--- src/rtl/pipeline_pkg.sv ---
// Shared encodings for the RV32I pipeline hazard/sequencing logic.
package pipeline_pkg;

  localparam logic [1:0] FWD_NONE  = 2'b00;
  localparam logic [1:0] FWD_W     = 2'b01;
  localparam logic [1:0] FWD_M     = 2'b10;

  localparam logic [1:0] WDSRC_ALU = 2'b00;
  localparam logic [1:0] WDSRC_MEM = 2'b01;

  typedef enum logic [1:0] {
    IDLE,
    WAIT,
    ERR
  } mem_state_t;

endpackage

--- src/rtl/forward_sel.sv ---
// Execute-stage operand forwarding select for one source register.
module forward_sel
  import pipeline_pkg::*;
(
  input  logic [4:0] rs_i,
  input  logic [4:0] rd_m_i,
  input  logic       reg_write_m_i,
  input  logic [4:0] rd_w_i,
  input  logic       reg_write_w_i,
  output logic [1:0] fwd_o
);

  // Memory stage holds the younger result, so it wins over Writeback.
  always_comb begin
    fwd_o = FWD_NONE;
    if (reg_write_m_i && (rd_m_i != 5'd0) && (rs_i == rd_m_i)) begin
      fwd_o = FWD_M;
    end else if (reg_write_w_i && (rd_w_i != 5'd0) && (rs_i == rd_w_i)) begin
      fwd_o = FWD_W;
    end
  end

endmodule

--- src/rtl/pipeline_hazard_ctrl.sv ---
// Stall/flush/forward control and data-memory handshake for the five-stage pipeline.
module pipeline_hazard_ctrl
  import pipeline_pkg::*;
#(
  parameter int unsigned MEM_TIMEOUT = 16
) (
  input  logic        clk,
  input  logic        reset_n,
  input  logic [4:0]  rs1_D,
  input  logic [4:0]  rs2_D,
  input  logic [4:0]  rs1_E,
  input  logic [4:0]  rs2_E,
  input  logic [4:0]  rd_E,
  input  logic [1:0]  wdSrc_E,
  input  logic        pcSrc_E,
  input  logic [4:0]  rd_M,
  input  logic        regWrite_M,
  input  logic [1:0]  wdSrc_M,
  input  logic        memWrite_M,
  input  logic [4:0]  rd_W,
  input  logic        regWrite_W,
  input  logic        dmem_ready,
  output logic        dmem_req,
  output logic        stall_F,
  output logic        stall_D,
  output logic        stall_E,
  output logic        stall_M,
  output logic        flush_D,
  output logic        flush_E,
  output logic        flush_W,
  output logic [1:0]  forwardA_E,
  output logic [1:0]  forwardB_E,
  output logic        bus_error,
  output logic [31:0] stall_cycles
);

  localparam logic [7:0] TMO_LAST = 8'(MEM_TIMEOUT - 1);

  mem_state_t  state_q, state_d;
  logic [7:0]  tmo_q, tmo_d;
  logic [31:0] stall_cnt_q;
  logic        mem_acc_M;
  logic        lu;
  logic        freeze;

  forward_sel u_fwd_a (
    .rs_i          (rs1_E),
    .rd_m_i        (rd_M),
    .reg_write_m_i (regWrite_M),
    .rd_w_i        (rd_W),
    .reg_write_w_i (regWrite_W),
    .fwd_o         (forwardA_E)
  );

  forward_sel u_fwd_b (
    .rs_i          (rs2_E),
    .rd_m_i        (rd_M),
    .reg_write_m_i (regWrite_M),
    .rd_w_i        (rd_W),
    .reg_write_w_i (regWrite_W),
    .fwd_o         (forwardB_E)
  );

  assign mem_acc_M = memWrite_M | (wdSrc_M == WDSRC_MEM);
  assign lu        = (wdSrc_E == WDSRC_MEM) && (rd_E != 5'd0) &&
                     ((rd_E == rs1_D) || (rd_E == rs2_D));

  always_ff @(posedge clk or negedge reset_n) begin
    if (!reset_n) begin
      state_q <= IDLE;
      tmo_q   <= '0;
    end else begin
      state_q <= state_d;
      tmo_q   <= tmo_d;
    end
  end

  // The first request cycle is spent in IDLE, so a ready there costs no freeze.
  always_comb begin
    state_d  = state_q;
    tmo_d    = tmo_q;
    dmem_req = 1'b0;
    freeze   = 1'b0;
    case (state_q)
      IDLE: begin
        dmem_req = mem_acc_M;
        if (mem_acc_M && !dmem_ready) begin
          freeze  = 1'b1;
          state_d = WAIT;
          tmo_d   = '0;
        end
      end
      WAIT: begin
        dmem_req = 1'b1;
        freeze   = !dmem_ready;
        if (dmem_ready) begin
          state_d = IDLE;
        end else if (tmo_q == TMO_LAST) begin
          state_d = ERR;
        end else begin
          tmo_d = tmo_q + 8'd1;
        end
      end
      ERR: begin
        freeze = 1'b1;
      end
      default: begin
        state_d = IDLE;
      end
    endcase
  end

  always_comb begin
    stall_F = freeze | (lu & ~pcSrc_E);
    stall_D = freeze | (lu & ~pcSrc_E);
    stall_E = freeze;
    stall_M = freeze;
    flush_W = freeze;
    flush_D = ~freeze & pcSrc_E;
    flush_E = ~freeze & (pcSrc_E | lu);
  end

  assign bus_error = (state_q == ERR);

  always_ff @(posedge clk or negedge reset_n) begin
    if (!reset_n) begin
      stall_cnt_q <= '0;
    end else if (stall_F && (stall_cnt_q != '1)) begin
      stall_cnt_q <= stall_cnt_q + 32'd1;
    end
  end

  assign stall_cycles = stall_cnt_q;

endmodule

--- config.mk ---
export PLATFORM = ihp-sg13g2
export DESIGN_NAME = pipeline_hazard_ctrl
export DESIGN_NICKNAME = d
export VERILOG_FILES = /design/src/rtl/pipeline_pkg.sv /design/src/rtl/forward_sel.sv /design/src/rtl/pipeline_hazard_ctrl.sv
export SDC_FILE = /design/constraint.sdc
export NUM_CORES = 1
export LEC_CHECK = 0
export ABC_CLOCK_PERIOD_IN_PS = 1700
export BUFFER_PORTS_ARGS = -buffer_cell sg13g2_buf_2
export CAP_MARGIN = 20
export CORE_ASPECT_RATIO = 1.2
export CORE_MARGIN = 20
export CORE_UTILIZATION = 50
export DETAILED_ROUTE_END_ITERATION = 8
export MAX_ROUTING_LAYER = Metal4
export PLACE_DENSITY = 0.79
export RECOVER_POWER = 50
export SLEW_MARGIN = 30
export SYNTH_ARGS = -nofsm -noshare
export SYNTH_HDL_FRONTEND = slang
export SYNTH_SLANG_ARGS = --single-unit
--- constraint.sdc ---
create_clock -name clk -period 1.7 [get_ports clk]
set_input_delay 0.085 -clock clk [delete_from_list [all_inputs] [get_ports clk]]
set_output_delay 0.085 -clock clk [all_outputs]
set_load 0.005 [all_outputs]
==> impl_metrics.xml, run 1 <==
<?xml version="1.0" encoding="UTF-8"?>
<metrics>
  <group name="timing">
    <metric name="fanout_violations" unit="">0</metric>
    <metric name="final-hold-violation-count" unit="">0</metric>
    <metric name="fin_skew" unit="ps">4.774</metric>
    <metric name="maxSlewHeadroom" unit="">0.8941</metric>
    <metric name="maxSlewViolCount" unit="">0</metric>
    <metric name="timing.final.crit_period" unit="ps">1573</metric>
    <metric name="final-setup-viol-count" unit="">0</metric>
    <metric name="tns" unit="ps">0</metric>
    <metric name="period_share" unit="">0.9255</metric>
    <metric name="worstMarginPinSlew" unit="ps">265.7</metric>
    <metric name="timing.fmax" unit="MHz">635.6</metric>
    <metric name="final.setup.worst_slack" unit="ps">126.6</metric>
    <metric name="rsz0062_at_grt" unit="">no</metric>
  </group>
  <group name="clock_network">
    <metric name="cts_repair_resize_count" unit="">0</metric>
    <metric name="clock_tree.root_cell" unit="">sg13g2_buf_4</metric>
    <metric name="htree_num_levels" unit="">3</metric>
    <metric name="clock_sink_count" unit="">42</metric>
    <metric name="cts-hold-fix-buffers" unit="">0</metric>
    <metric name="post_cts.repair.setup_buffers" unit="">0</metric>
    <metric name="cts_max_path_buffers" unit="">2</metric>
    <metric name="clk_latency" unit="ps">230</metric>
    <metric name="tritoncts_clock_tree" unit="">done</metric>
    <metric name="cts_bufs_inserted" unit="">9</metric>
    <metric name="clkTransAtPathRegs" unit="ps">50</metric>
  </group>
  <group name="synthesis">
    <metric name="mappedNetlistArea" unit="sq mm">0.004422</metric>
    <metric name="synth.ff_latch_count" unit="">42</metric>
    <metric name="yosys_warnings" unit="">1</metric>
    <metric name="synthesis.area_per_instance" unit="sq um">17.69</metric>
    <metric name="seq_area_frac_synth" unit="">0.4653</metric>
    <metric name="synth_fp_nets" unit="">296</metric>
    <metric name="prevailing_post_synth_register_cell" unit="">sg13g2_dfrbpq_1</metric>
    <metric name="synth_largest_area_cell" unit="">sg13g2_dfrbpq_1</metric>
    <metric name="fraction_of_synthesized_cell_area_taken_by_the_top_area_cell_type" unit="">0.4653</metric>
    <metric name="cell_count_after_synthesis" unit="">250</metric>
    <metric name="post_synth_most_frequent_cells" unit="">42 x sg13g2_dfrbpq_1, 35 x sg13g2_xnor2_1, 31 x sg13g2_xor2_1</metric>
    <metric name="yosysMostFrequentCell" unit="">sg13g2_dfrbpq_1</metric>
    <metric name="netlist_top_cells_area" unit="">sg13g2_dfrbpq_1 47%, sg13g2_xnor2_1 11%, sg13g2_xor2_1 10%</metric>
    <metric name="yosysUniqueCellTypes" unit="">31</metric>
  </group>
  <group name="critical_path">
    <metric name="worstPathRequired" unit="ps">1810</metric>
    <metric name="arrival" unit="ps">1680</metric>
    <metric name="worst-path-buf-inv" unit="">1</metric>
    <metric name="cp_top_family" unit="">simple AND/OR/NAND/NOR gates</metric>
    <metric name="critical-path-slowest-cell" unit="">sg13g2_dfrbpq_1</metric>
    <metric name="cp-start-kind" unit="">flip-flop</metric>
    <metric name="critPathMaxFanout" unit="">7</metric>
    <metric name="worst_path_largest_cell_delay" unit="ps">260</metric>
    <metric name="crit_path_cell_trace" unit="">nand4_1, nor4_2, and3_2, nor2b_2, buf_1, nand4_1, xnor2_1</metric>
    <metric name="worstSetupPathType" unit="">reg -&gt; reg</metric>
    <metric name="path_common_cell" unit="">sg13g2_nand4_1</metric>
    <metric name="worst_setup_path_end_kind" unit="">flip-flop</metric>
  </group>
  <group name="power_and_ir_drop">
    <metric name="static-leakage-power" unit="nW">215.1</metric>
    <metric name="seqPwrFrac" unit="">0.675</metric>
    <metric name="vdd_drop_max" unit="mV">5.754</metric>
    <metric name="clockPowerShare" unit="">0.192</metric>
    <metric name="power_density" unit="mW/mm^2">416.5</metric>
    <metric name="power_switching" unit="uW">429.5</metric>
    <metric name="cell_int_power" unit="mW">1.808</metric>
    <metric name="switching_share" unit="">0.1920</metric>
    <metric name="combPwrFrac" unit="">0.133</metric>
  </group>
  <group name="job">
    <metric name="max_cap_violations" unit="">0</metric>
  </group>
  <group name="drt">
    <metric name="drt_iter0_drc" unit="">89</metric>
    <metric name="number_of_vias_after_detailed_routing" unit="">2079</metric>
    <metric name="routed_wl" unit="mm">9.094</metric>
    <metric name="route.detailed.wl_per_inst" unit="microns">25.12</metric>
    <metric name="postRouteAntennaNets" unit="">0</metric>
    <metric name="routed_via_density" unit="">5.743</metric>
    <metric name="firstDrtPassIters" unit="">4</metric>
    <metric name="number_of_remaining_drc_errors" unit="">0</metric>
  </group>
  <group name="floorplanning">
    <metric name="placeableCoreArea" unit="sq mm">0.008397</metric>
    <metric name="rows" unit="">26</metric>
    <metric name="die-height" unit="microns">143.0</metric>
    <metric name="die_w" unit="microns">125.8</metric>
    <metric name="initial_core_util" unit="">0.5266</metric>
    <metric name="design.portCount" unit="">91</metric>
    <metric name="taps" unit="">0</metric>
    <metric name="fp.dieArea" unit="sq mm">0.01800</metric>
  </group>
  <group name="global_route">
    <metric name="first_pass_grt_wire_length" unit="mm">13.67</metric>
    <metric name="number_of_global_route_vias_before_repair" unit="">2103</metric>
    <metric name="grt.total_usage" unit="">0.09819</metric>
    <metric name="leftover_overflow_at_the_end_of_global_routing" unit="">0</metric>
    <metric name="pin_count_of_the_biggest_net_entering_global_routing" unit="">9</metric>
    <metric name="antenna_found_initial" unit="">0</metric>
  </group>
  <group name="cells_and_area">
    <metric name="syn_to_final_growth" unit="%">21.50</metric>
    <metric name="finish.net_count" unit="">404</metric>
    <metric name="fillers" unit="">441</metric>
    <metric name="layout-drive-gt1-share" unit="">0.2238</metric>
    <metric name="cell_count_final_fillers_out" unit="">362</metric>
    <metric name="antenna-diode-count" unit="">0</metric>
  </group>
  <group name="hold_path">
    <metric name="holdCritPathClass" unit="">in -&gt; async</metric>
  </group>
  <group name="status">
    <metric name="run_status" unit="">complete, no violations</metric>
  </group>
  <group name="place">
    <metric name="dp_worst_setup_slack" unit="ps">139.4</metric>
    <metric name="gpl.final_weighted_congestion" unit="">0.7569</metric>
    <metric name="dp_hpwl" unit="mm">7.450</metric>
    <metric name="dp_cells" unit="">347</metric>
    <metric name="buffer_ports.inserted" unit="">90</metric>
  </group>
</metrics>
-- power groups by stage --
stage | Clock, mW | Combinational, mW | Sequential [mW]
2_1_floorplan | 0 | 0.137 | 1.52
3_3_place_gp | 0 | 0.293 | 1.52
3_5_place_dp | 0 | 0.297 | 1.53
4_1_cts | 0.441 | 0.301 | 1.51
5_1_grt | 0.479 | 0.326 | 1.52
6_report | 0.430 | 0.297 | 1.51
-- area by class of cell --
class / count / area (sq um) / area share
multi-input cells: 192 / 2224 / 0.4140
clock buffers: 9 / 130.6 / 0.02432
flip-flops and latches: 42 / 2058 / 0.3830
inverters: 8 / 43.55 / 0.008105
repair buffers: 105 / 883.6 / 0.1645
clock inverters: 6 / 32.66 / 0.006079
-- layer usage --
layer | global-route usage | vias up | part of all wire | wire [microns]
Metal5 | - | - | 0 | 0
Metal4 | 0 | 0 | 0.012 | 110
Metal3 | 0.1073 | 21 | 0.45 | 4120
Metal2 | 0.1840 | 936 | 0.53 | 4862
Metal1 | - | 1122 | - | -
-- stage by stage --
stage	cell area (sq um)	power, mW	utilization	hold WS [ps]
2_1_floorplan	4422	1.660	-	182.0
3_3_place_gp	5251	1.813	0.6253	280.3
3_5_place_dp	5251	1.826	0.6253	283.6
4_1_cts	5414	2.253	0.6448	89.22
5_1_grt	5372	2.323	0.6398	187.7
6_report	5372	2.237	0.6398	188.8
-- final timing paths --
| kind | end | slack [ps] | startpoint | cells past startpoint |
|---|---|---|---|---|
| setup reg to reg | stall_cycles[24]$_DFFE_PN0P_ | 130 | stall_cycles[1]$_DFFE_PN0P_ | 7 |
| setup / recovery | stall_cycles[24]$_DFFE_PN0P_ | 130 | stall_cycles[1]$_DFFE_PN0P_ | 7 |
| hold / removal | stall_cycles[27]$_DFFE_PN0P_ | 190 | reset_n | 1 |
| hold reg to reg | stall_cycles[14]$_DFFE_PN0P_ | 290 | stall_cycles[14]$_DFFE_PN0P_ | 1 |
| max in group asynchronous | tmo_q[7]$_DFFE_PN0P_ | 990 | reset_n | 3 |
| min in group clk | tmo_q[0]$_DFFE_PN0P_ | 190 | dmem_ready | 5 |
-- registers in the layout, summed over array words and instances (netlist names) --
signal	flops
tmo_q	8
stall_cycles	32
state_q	2
-- layout by cell type, fill, tap and decap left out, types with 6 or more instances in the layout --
cell type,n
sg13g2_and2_1,7
sg13g2_buf_1,38
sg13g2_xor2_1,31
sg13g2_nand2_1,19
sg13g2_nand4_1,13
sg13g2_buf_4,9
sg13g2_nand3_1,21
sg13g2_buf_2,67
sg13g2_nor4_1,6
sg13g2_nor2_1,13
sg13g2_inv_1,14
sg13g2_o21ai_1,7
sg13g2_and3_1,6
sg13g2_dfrbpq_1,42
sg13g2_xnor2_1,35
-- kinds of logic after synthesis --
kind of cell | Yosys count | share of synthesized area
AOI/OAI and AO/OA | 17 | 0.04021
xor gates and xnor gates | 66 | 0.2167
buffers and inverters | 16 | 0.03160
DFF | 42 | 0.4653
muxes | 2 | 0.008207
and+or+nand+nor | 107 | 0.2380
(Power assumes the default switching activity.)
==> run 2: changes to the inputs <==
--- a/config.mk
+++ b/config.mk
@@ -13,7 +13,7 @@
 export CORE_UTILIZATION = 50
 export DETAILED_ROUTE_END_ITERATION = 8
 export MAX_ROUTING_LAYER = Metal4
-export PLACE_DENSITY = 0.79
+export PLACE_DENSITY_LB_ADDON = 0.08
 export RECOVER_POWER = 50
 export SLEW_MARGIN = 30
 export SYNTH_ARGS = -nofsm -noshare
==> impl_metrics.xml, run 2 (synthesis gave the netlist of run 1 again) <==
<?xml version="1.0" encoding="UTF-8"?>
<metrics>
  <group name="place">
    <metric name="dp_cells" unit="">349</metric>
    <metric name="buffer_ports.inserted" unit="">90</metric>
    <metric name="gpl.final_weighted_congestion" unit="">0.7269</metric>
    <metric name="dp_hpwl" unit="mm">7.419</metric>
  </group>
  <group name="power_and_ir_drop">
    <metric name="power_density" unit="mW/mm^2">416.6</metric>
    <metric name="vdd_drop_max" unit="mV">8.372</metric>
    <metric name="static-leakage-power" unit="nW">217.4</metric>
  </group>
  <group name="global_route">
    <metric name="leftover_overflow_at_the_end_of_global_routing" unit="">0</metric>
    <metric name="grt.total_usage" unit="">0.09675</metric>
    <metric name="first_pass_grt_wire_length" unit="mm">13.56</metric>
    <metric name="number_of_global_route_vias_before_repair" unit="">2171</metric>
    <metric name="antenna_found_initial" unit="">0</metric>
    <metric name="pin_count_of_the_biggest_net_entering_global_routing" unit="">9</metric>
  </group>
  <group name="timing">
    <metric name="fin_skew" unit="ps">3.632</metric>
    <metric name="period_share" unit="">0.8553</metric>
    <metric name="worstMarginPinSlew" unit="ps">280.7</metric>
    <metric name="tns" unit="ps">0</metric>
    <metric name="maxSlewHeadroom" unit="">0.8881</metric>
    <metric name="final-setup-viol-count" unit="">0</metric>
    <metric name="rsz0062_at_grt" unit="">no</metric>
    <metric name="timing.final.crit_period" unit="ps">1454</metric>
    <metric name="maxSlewViolCount" unit="">0</metric>
    <metric name="final-hold-violation-count" unit="">0</metric>
    <metric name="fanout_violations" unit="">0</metric>
    <metric name="timing.fmax" unit="MHz">687.7</metric>
  </group>
  <group name="cells_and_area">
    <metric name="layout.area.seq" unit="sq mm">0.002058</metric>
    <metric name="layout-drive-gt1-share" unit="">0.2253</metric>
    <metric name="layout_common_cells" unit="">68 x sg13g2_buf_2, 42 x sg13g2_dfrbpq_1, 39 x sg13g2_buf_1</metric>
    <metric name="antenna-diode-count" unit="">0</metric>
    <metric name="largest_register_ffs" unit="">32</metric>
    <metric name="multi_input_area" unit="sq mm">0.002224</metric>
    <metric name="syn_to_final_growth" unit="%">21.87</metric>
    <metric name="finish.net_count" unit="">406</metric>
    <metric name="fillers" unit="">431</metric>
    <metric name="cell_count_final_fillers_out" unit="">364</metric>
    <metric name="commonest_non_fill_non_tap_cell_in_the_layout" unit="">sg13g2_buf_2</metric>
  </group>
  <group name="drt">
    <metric name="routed_via_density" unit="">5.588</metric>
    <metric name="number_of_vias_after_detailed_routing" unit="">2034</metric>
    <metric name="routed_wl" unit="mm">8.918</metric>
    <metric name="postRouteAntennaNets" unit="">0</metric>
    <metric name="firstDrtPassIters" unit="">4</metric>
    <metric name="number_of_remaining_drc_errors" unit="">0</metric>
    <metric name="drt_iter0_drc" unit="">107</metric>
    <metric name="route.detailed.wl_per_inst" unit="microns">24.50</metric>
  </group>
  <group name="clock_network">
    <metric name="post_cts.repair.setup_buffers" unit="">0</metric>
    <metric name="clock_tree.root_cell" unit="">sg13g2_buf_4</metric>
    <metric name="htree_num_levels" unit="">3</metric>
    <metric name="cts_repair_resize_count" unit="">0</metric>
    <metric name="cts-hold-fix-buffers" unit="">0</metric>
    <metric name="cts_max_path_buffers" unit="">2</metric>
    <metric name="clock_sink_count" unit="">42</metric>
    <metric name="cts_bufs_inserted" unit="">9</metric>
    <metric name="clk_latency" unit="ps">230</metric>
    <metric name="clkTransAtPathRegs" unit="ps">50</metric>
    <metric name="tritoncts_clock_tree" unit="">done</metric>
  </group>
  <group name="critical_path">
    <metric name="critPathMaxFanout" unit="">8</metric>
    <metric name="cp-start-kind" unit="">flip-flop</metric>
    <metric name="arrival" unit="ps">1570</metric>
    <metric name="worst_flop_to_flop_path_endpoint" unit="">stall_cycles[26]$_DFFE_PN0P_</metric>
    <metric name="reg2regPathDepth" unit="">7</metric>
    <metric name="worstPathRequired" unit="ps">1810</metric>
    <metric name="startpoint" unit="">stall_cycles[3]$_DFFE_PN0P_</metric>
    <metric name="worstSetupPathType" unit="">reg -&gt; reg</metric>
    <metric name="worst_setup_path_end_kind" unit="">flip-flop</metric>
    <metric name="regToRegSetupSlack" unit="ps">250</metric>
    <metric name="worst_r2r_startpoint" unit="">stall_cycles[3]$_DFFE_PN0P_</metric>
    <metric name="timing.critical_path.to" unit="">stall_cycles[26]$_DFFE_PN0P_</metric>
  </group>
  <group name="status">
    <metric name="run_status" unit="">complete, no violations</metric>
  </group>
  <group name="job">
    <metric name="max_cap_violations" unit="">0</metric>
  </group>
  <group name="floorplanning">
    <metric name="placeableCoreArea" unit="sq mm">0.008397</metric>
    <metric name="initial_core_util" unit="">0.5266</metric>
    <metric name="fp.dieArea" unit="sq mm">0.01800</metric>
    <metric name="rows" unit="">26</metric>
    <metric name="design.portCount" unit="">91</metric>
    <metric name="die-height" unit="microns">143.0</metric>
    <metric name="die_w" unit="microns">125.8</metric>
    <metric name="taps" unit="">0</metric>
  </group>
  <group name="hold_path">
    <metric name="holdCritPathClass" unit="">in -&gt; async</metric>
  </group>
</metrics>
-- run 2: changes by cell type in the layout (fill, tap and decap cells not counted) --
cell	previous run	this run
sg13g2_buf_2	67	68
sg13g2_buf_1	38	39
-- run 2: worst max-delay path, cell delays in order, from the launching register on --
cell and delay [ps]:
sg13g2_dfrbpq_1 220, sg13g2_nand4_1 180, sg13g2_nor4_2 220, sg13g2_and3_2 210, sg13g2_nor2b_2 130, sg13g2_buf_2 130, sg13g2_nand4_1 140, sg13g2_xnor2_1 110
-- run 2: how the worst min path moves through the flow --
| stage | cells past startpoint | startpoint | slack (ps) | end |
|---|---|---|---|---|
| 2_1_floorplan | 0 | reset_n | 180 | stall_cycles[0]$_DFFE_PN0P_ |
| 3_3_place_gp | 1 | stall_cycles[20]$_DFFE_PN0P_ | 280 | stall_cycles[20]$_DFFE_PN0P_ |
| 3_5_place_dp | 1 | stall_cycles[27]$_DFFE_PN0P_ | 290 | stall_cycles[27]$_DFFE_PN0P_ |
| 4_1_cts | 1 | reset_n | 70 | stall_cycles[21]$_DFFE_PN0P_ |
| 5_1_grt | 1 | reset_n | 150 | stall_cycles[24]$_DFFE_PN0P_ |
| 6_report | 1 | reset_n | 140 | stall_cycles[22]$_DFFE_PN0P_ |
-- run 2: where the power goes --
part	switching [mW]	internal [mW]
clock network	0.233	0.205
logic	0.164	0.154
registers	0.0383	1.45
-- run 2: final cells by class --
class / count / area share
flip-flops and latches: 42 / 0.3818
inverters: 8 / 0.008081
repair buffers: 107 / 0.1670
multi-input cells: 192 / 0.4128
clock inverters: 6 / 0.006061
clock buffers: 9 / 0.02424
-- run 2: metal layers --
layer | routed length [microns] | vias up | GRT usage
Metal2 | 4510 | 871 | 0.1673
Metal3 | 4109 | 45 | 0.1108
Metal4 | 298 | 0 | 0.007004
Metal1 | - | 1118 | -
Metal5 | 0 | - | -
-- run 2: per-stage QoR --
step	utilization	power (mW)	cell area [sq um]	hold slack [ps]	setup WS, ps
global placement	0.6273	1.825	5267	280.3	300.3
detailed placement	0.6273	1.835	5267	285.2	243.0
finish	0.6417	2.245	5389	138.8	246.0
CTS	0.6467	2.266	5431	71.02	227.8
floorplan	-	1.660	4422	182.0	372.8
global route	0.6417	2.326	5389	149.1	89.76
==> run 3: changes to the inputs <==
--- a/config.mk
+++ b/config.mk
@@ -5,11 +5,9 @@
 export SDC_FILE = /design/constraint.sdc
 export NUM_CORES = 1
 export LEC_CHECK = 0
-export ABC_CLOCK_PERIOD_IN_PS = 1700
-export BUFFER_PORTS_ARGS = -buffer_cell sg13g2_buf_2
+export BUFFER_PORTS_ARGS = -buffer_cell sg13g2_buf_4
 export CAP_MARGIN = 20
 export CORE_ASPECT_RATIO = 1.2
-export CORE_MARGIN = 20
 export CORE_UTILIZATION = 50
 export DETAILED_ROUTE_END_ITERATION = 8
 export MAX_ROUTING_LAYER = Metal4
==> impl_metrics.xml, run 3 (synthesis gave the netlist of run 1 again) <==
<?xml version="1.0" encoding="UTF-8"?>
<metrics>
  <group name="drt">
    <metric name="route.detailed.wl_per_inst" unit="microns">25.16</metric>
    <metric name="number_of_remaining_drc_errors" unit="">0</metric>
    <metric name="routed_via_density" unit="">5.672</metric>
    <metric name="postRouteAntennaNets" unit="">0</metric>
    <metric name="routed_wl" unit="mm">9.133</metric>
    <metric name="firstDrtPassIters" unit="">4</metric>
    <metric name="number_of_vias_after_detailed_routing" unit="">2059</metric>
    <metric name="drt_iter0_drc" unit="">159</metric>
  </group>
  <group name="critical_path">
    <metric name="worstSetupPathType" unit="">reg -&gt; reg</metric>
    <metric name="regToRegSetupSlack" unit="ps">160</metric>
    <metric name="cp-start-kind" unit="">flip-flop</metric>
    <metric name="worst_flop_to_flop_path_endpoint" unit="">stall_cycles[2]$_DFFE_PN0P_</metric>
    <metric name="worst_setup_path_end_kind" unit="">flip-flop</metric>
    <metric name="arrival" unit="ps">1640</metric>
    <metric name="critPathMaxFanout" unit="">8</metric>
    <metric name="reg2regPathDepth" unit="">8</metric>
    <metric name="worst_r2r_startpoint" unit="">stall_cycles[1]$_DFFE_PN0P_</metric>
    <metric name="worstPathRequired" unit="ps">1800</metric>
  </group>
  <group name="power_and_ir_drop">
    <metric name="vdd_drop_max" unit="mV">2.607</metric>
    <metric name="static-leakage-power" unit="nW">193.4</metric>
    <metric name="cell_int_power" unit="mW">1.853</metric>
    <metric name="clockPowerShare" unit="">0.187</metric>
    <metric name="seqPwrFrac" unit="">0.667</metric>
    <metric name="power_density" unit="mW/mm^2">385.7</metric>
    <metric name="switching_share" unit="">0.1855</metric>
    <metric name="combPwrFrac" unit="">0.145</metric>
    <metric name="report.power.total" unit="mW">2.275</metric>
    <metric name="power_switching" unit="uW">422.0</metric>
  </group>
  <group name="timing">
    <metric name="worst_hold_slack" unit="ps">153.4</metric>
    <metric name="maxSlewHeadroom" unit="">0.8968</metric>
    <metric name="timing.final.crit_period" unit="ps">1539</metric>
    <metric name="fanout_violations" unit="">0</metric>
    <metric name="rsz0062_at_grt" unit="">no</metric>
    <metric name="period_share" unit="">0.9054</metric>
    <metric name="maxSlewViolCount" unit="">0</metric>
    <metric name="timing.fmax" unit="MHz">649.7</metric>
    <metric name="tns" unit="ps">0</metric>
    <metric name="fin_skew" unit="ps">3.803</metric>
    <metric name="final-hold-violation-count" unit="">0</metric>
    <metric name="worstMarginPinSlew" unit="ps">258.7</metric>
    <metric name="final-setup-viol-count" unit="">0</metric>
  </group>
  <group name="cells_and_area">
    <metric name="largest_register_ffs" unit="">32</metric>
    <metric name="layout_common_cells" unit="">76 x sg13g2_buf_4, 42 x sg13g2_dfrbpq_1, 35 x sg13g2_xnor2_1</metric>
    <metric name="antenna-diode-count" unit="">0</metric>
    <metric name="finish.utilization" unit="">0.7025</metric>
    <metric name="layout-drive-gt1-share" unit="">0.2259</metric>
    <metric name="syn_to_final_growth" unit="%">33.40</metric>
    <metric name="commonest_non_fill_non_tap_cell_in_the_layout" unit="">sg13g2_buf_4</metric>
    <metric name="finish.net_count" unit="">405</metric>
    <metric name="design_area" unit="sq mm">0.005899</metric>
    <metric name="fillers" unit="">404</metric>
  </group>
  <group name="hold_path">
    <metric name="holdCritPathClass" unit="">in -&gt; async</metric>
  </group>
  <group name="global_route">
    <metric name="pin_count_of_the_biggest_net_entering_global_routing" unit="">9</metric>
    <metric name="first_pass_grt_wire_length" unit="mm">14.29</metric>
    <metric name="grt.total_usage" unit="">0.1064</metric>
    <metric name="leftover_overflow_at_the_end_of_global_routing" unit="">0</metric>
    <metric name="number_of_global_route_vias_before_repair" unit="">2213</metric>
    <metric name="antenna_found_initial" unit="">0</metric>
  </group>
  <group name="floorplanning">
    <metric name="design.portCount" unit="">91</metric>
    <metric name="initial_core_util" unit="">0.5266</metric>
    <metric name="rows" unit="">26</metric>
    <metric name="fp.dieArea" unit="sq mm">0.01668</metric>
    <metric name="taps" unit="">0</metric>
    <metric name="die-height" unit="microns">138.0</metric>
    <metric name="placeableCoreArea" unit="sq mm">0.008397</metric>
    <metric name="die_w" unit="microns">120.8</metric>
  </group>
  <group name="place">
    <metric name="gpl.final_weighted_congestion" unit="">0.6857</metric>
    <metric name="buffer_ports.inserted" unit="">90</metric>
    <metric name="place_area" unit="sq mm">0.005743</metric>
    <metric name="dp_hpwl" unit="mm">7.601</metric>
  </group>
  <group name="clock_network">
    <metric name="cts-hold-fix-buffers" unit="">0</metric>
    <metric name="cts_max_path_buffers" unit="">2</metric>
    <metric name="clkTransAtPathRegs" unit="ps">40</metric>
    <metric name="tritoncts_clock_tree" unit="">done</metric>
    <metric name="clock_tree.root_cell" unit="">sg13g2_buf_4</metric>
    <metric name="cts_bufs_inserted" unit="">9</metric>
    <metric name="clk_latency" unit="ps">220</metric>
    <metric name="clock_sink_count" unit="">42</metric>
    <metric name="htree_num_levels" unit="">3</metric>
  </group>
  <group name="job">
    <metric name="max_cap_violations" unit="">0</metric>
  </group>
  <group name="status">
    <metric name="run_status" unit="">complete, no violations</metric>
  </group>
</metrics>
## run 3: changes by cell type in the layout (fill, tap and decap cells not counted), sizes merged
| cell | previous run | this run |
|---|---|---|
| buf | 116 | 94 |
| dlygate4sd2 | 0 | 21 |
## run 3: layout make-up
class	count	area, sq um	area share
Clock inverter	6	32.66	0.005537
Clock buffer	9	130.6	0.02215
Timing Repair Buffer	106	1410	0.2390
Multi-Input combinational cell	192	2224	0.3771
Inverter	8	43.55	0.007382
Sequential cell	42	2058	0.3488
## run 3: power groups by stage
stage / clock, mW / sequential, mW / combinational [mW]
floorplan: 0 / 1.52 / 0.137
global placement: 0 / 1.53 / 0.338
detailed placement: 0 / 1.54 / 0.343
CTS: 0.441 / 1.52 / 0.346
global route: 0.486 / 1.53 / 0.367
finish: 0.426 / 1.52 / 0.330
## run 3: critical path: stages, from the launching register on
cell,delay [ps]
sg13g2_dfrbpq_1,250
sg13g2_nand4_1,180
sg13g2_nor4_2,220
sg13g2_and3_2,220
sg13g2_a221oi_1,90
sg13g2_buf_1,170
sg13g2_buf_1,130
sg13g2_nand3_1,60
sg13g2_xnor2_1,90
## run 3: per-layer routing
layer / share of wire / track usage / routed length [microns]
Metal5: 0 / - / 0
Metal4: 0.021 / 0.001358 / 195
Metal3: 0.42 / 0.1150 / 3825
Metal2: 0.56 / 0.2008 / 5111
## run 3: stage by stage
| step | std cells | worst slack, ps |
|---|---|---|
| after floorplan | 250 | 372.8 |
| after global placement | 347 | 192.5 |
| after detailed placement | 347 | 150.5 |
| after CTS | 362 | 127.0 |
| after global routing | 363 | 33.55 |
| final | 363 | 160.8 |
## run 3: worst max path at each step
stage / from / cells past startpoint / to / slack, ps
after floorplan: stall_cycles[0]$_DFFE_PN0P_ / 7 / stall_cycles[28]$_DFFE_PN0P_ / 370
after global placement: stall_cycles[0]$_DFFE_PN0P_ / 7 / stall_cycles[26]$_DFFE_PN0P_ / 190
after detailed placement: stall_cycles[0]$_DFFE_PN0P_ / 7 / stall_cycles[26]$_DFFE_PN0P_ / 150
after CTS: stall_cycles[0]$_DFFE_PN0P_ / 7 / stall_cycles[22]$_DFFE_PN0P_ / 130
after global routing: stall_cycles[19]$_DFFE_PN0P_ / 8 / stall_cycles[1]$_DFFE_PN0P_ / 30
final: stall_cycles[1]$_DFFE_PN0P_ / 8 / stall_cycles[2]$_DFFE_PN0P_ / 160
## run 3: timing repair
action	in CTS	in global routing
setup endpoints to repair	0	3
gates resized for setup	0	1
setup buffers	0	1
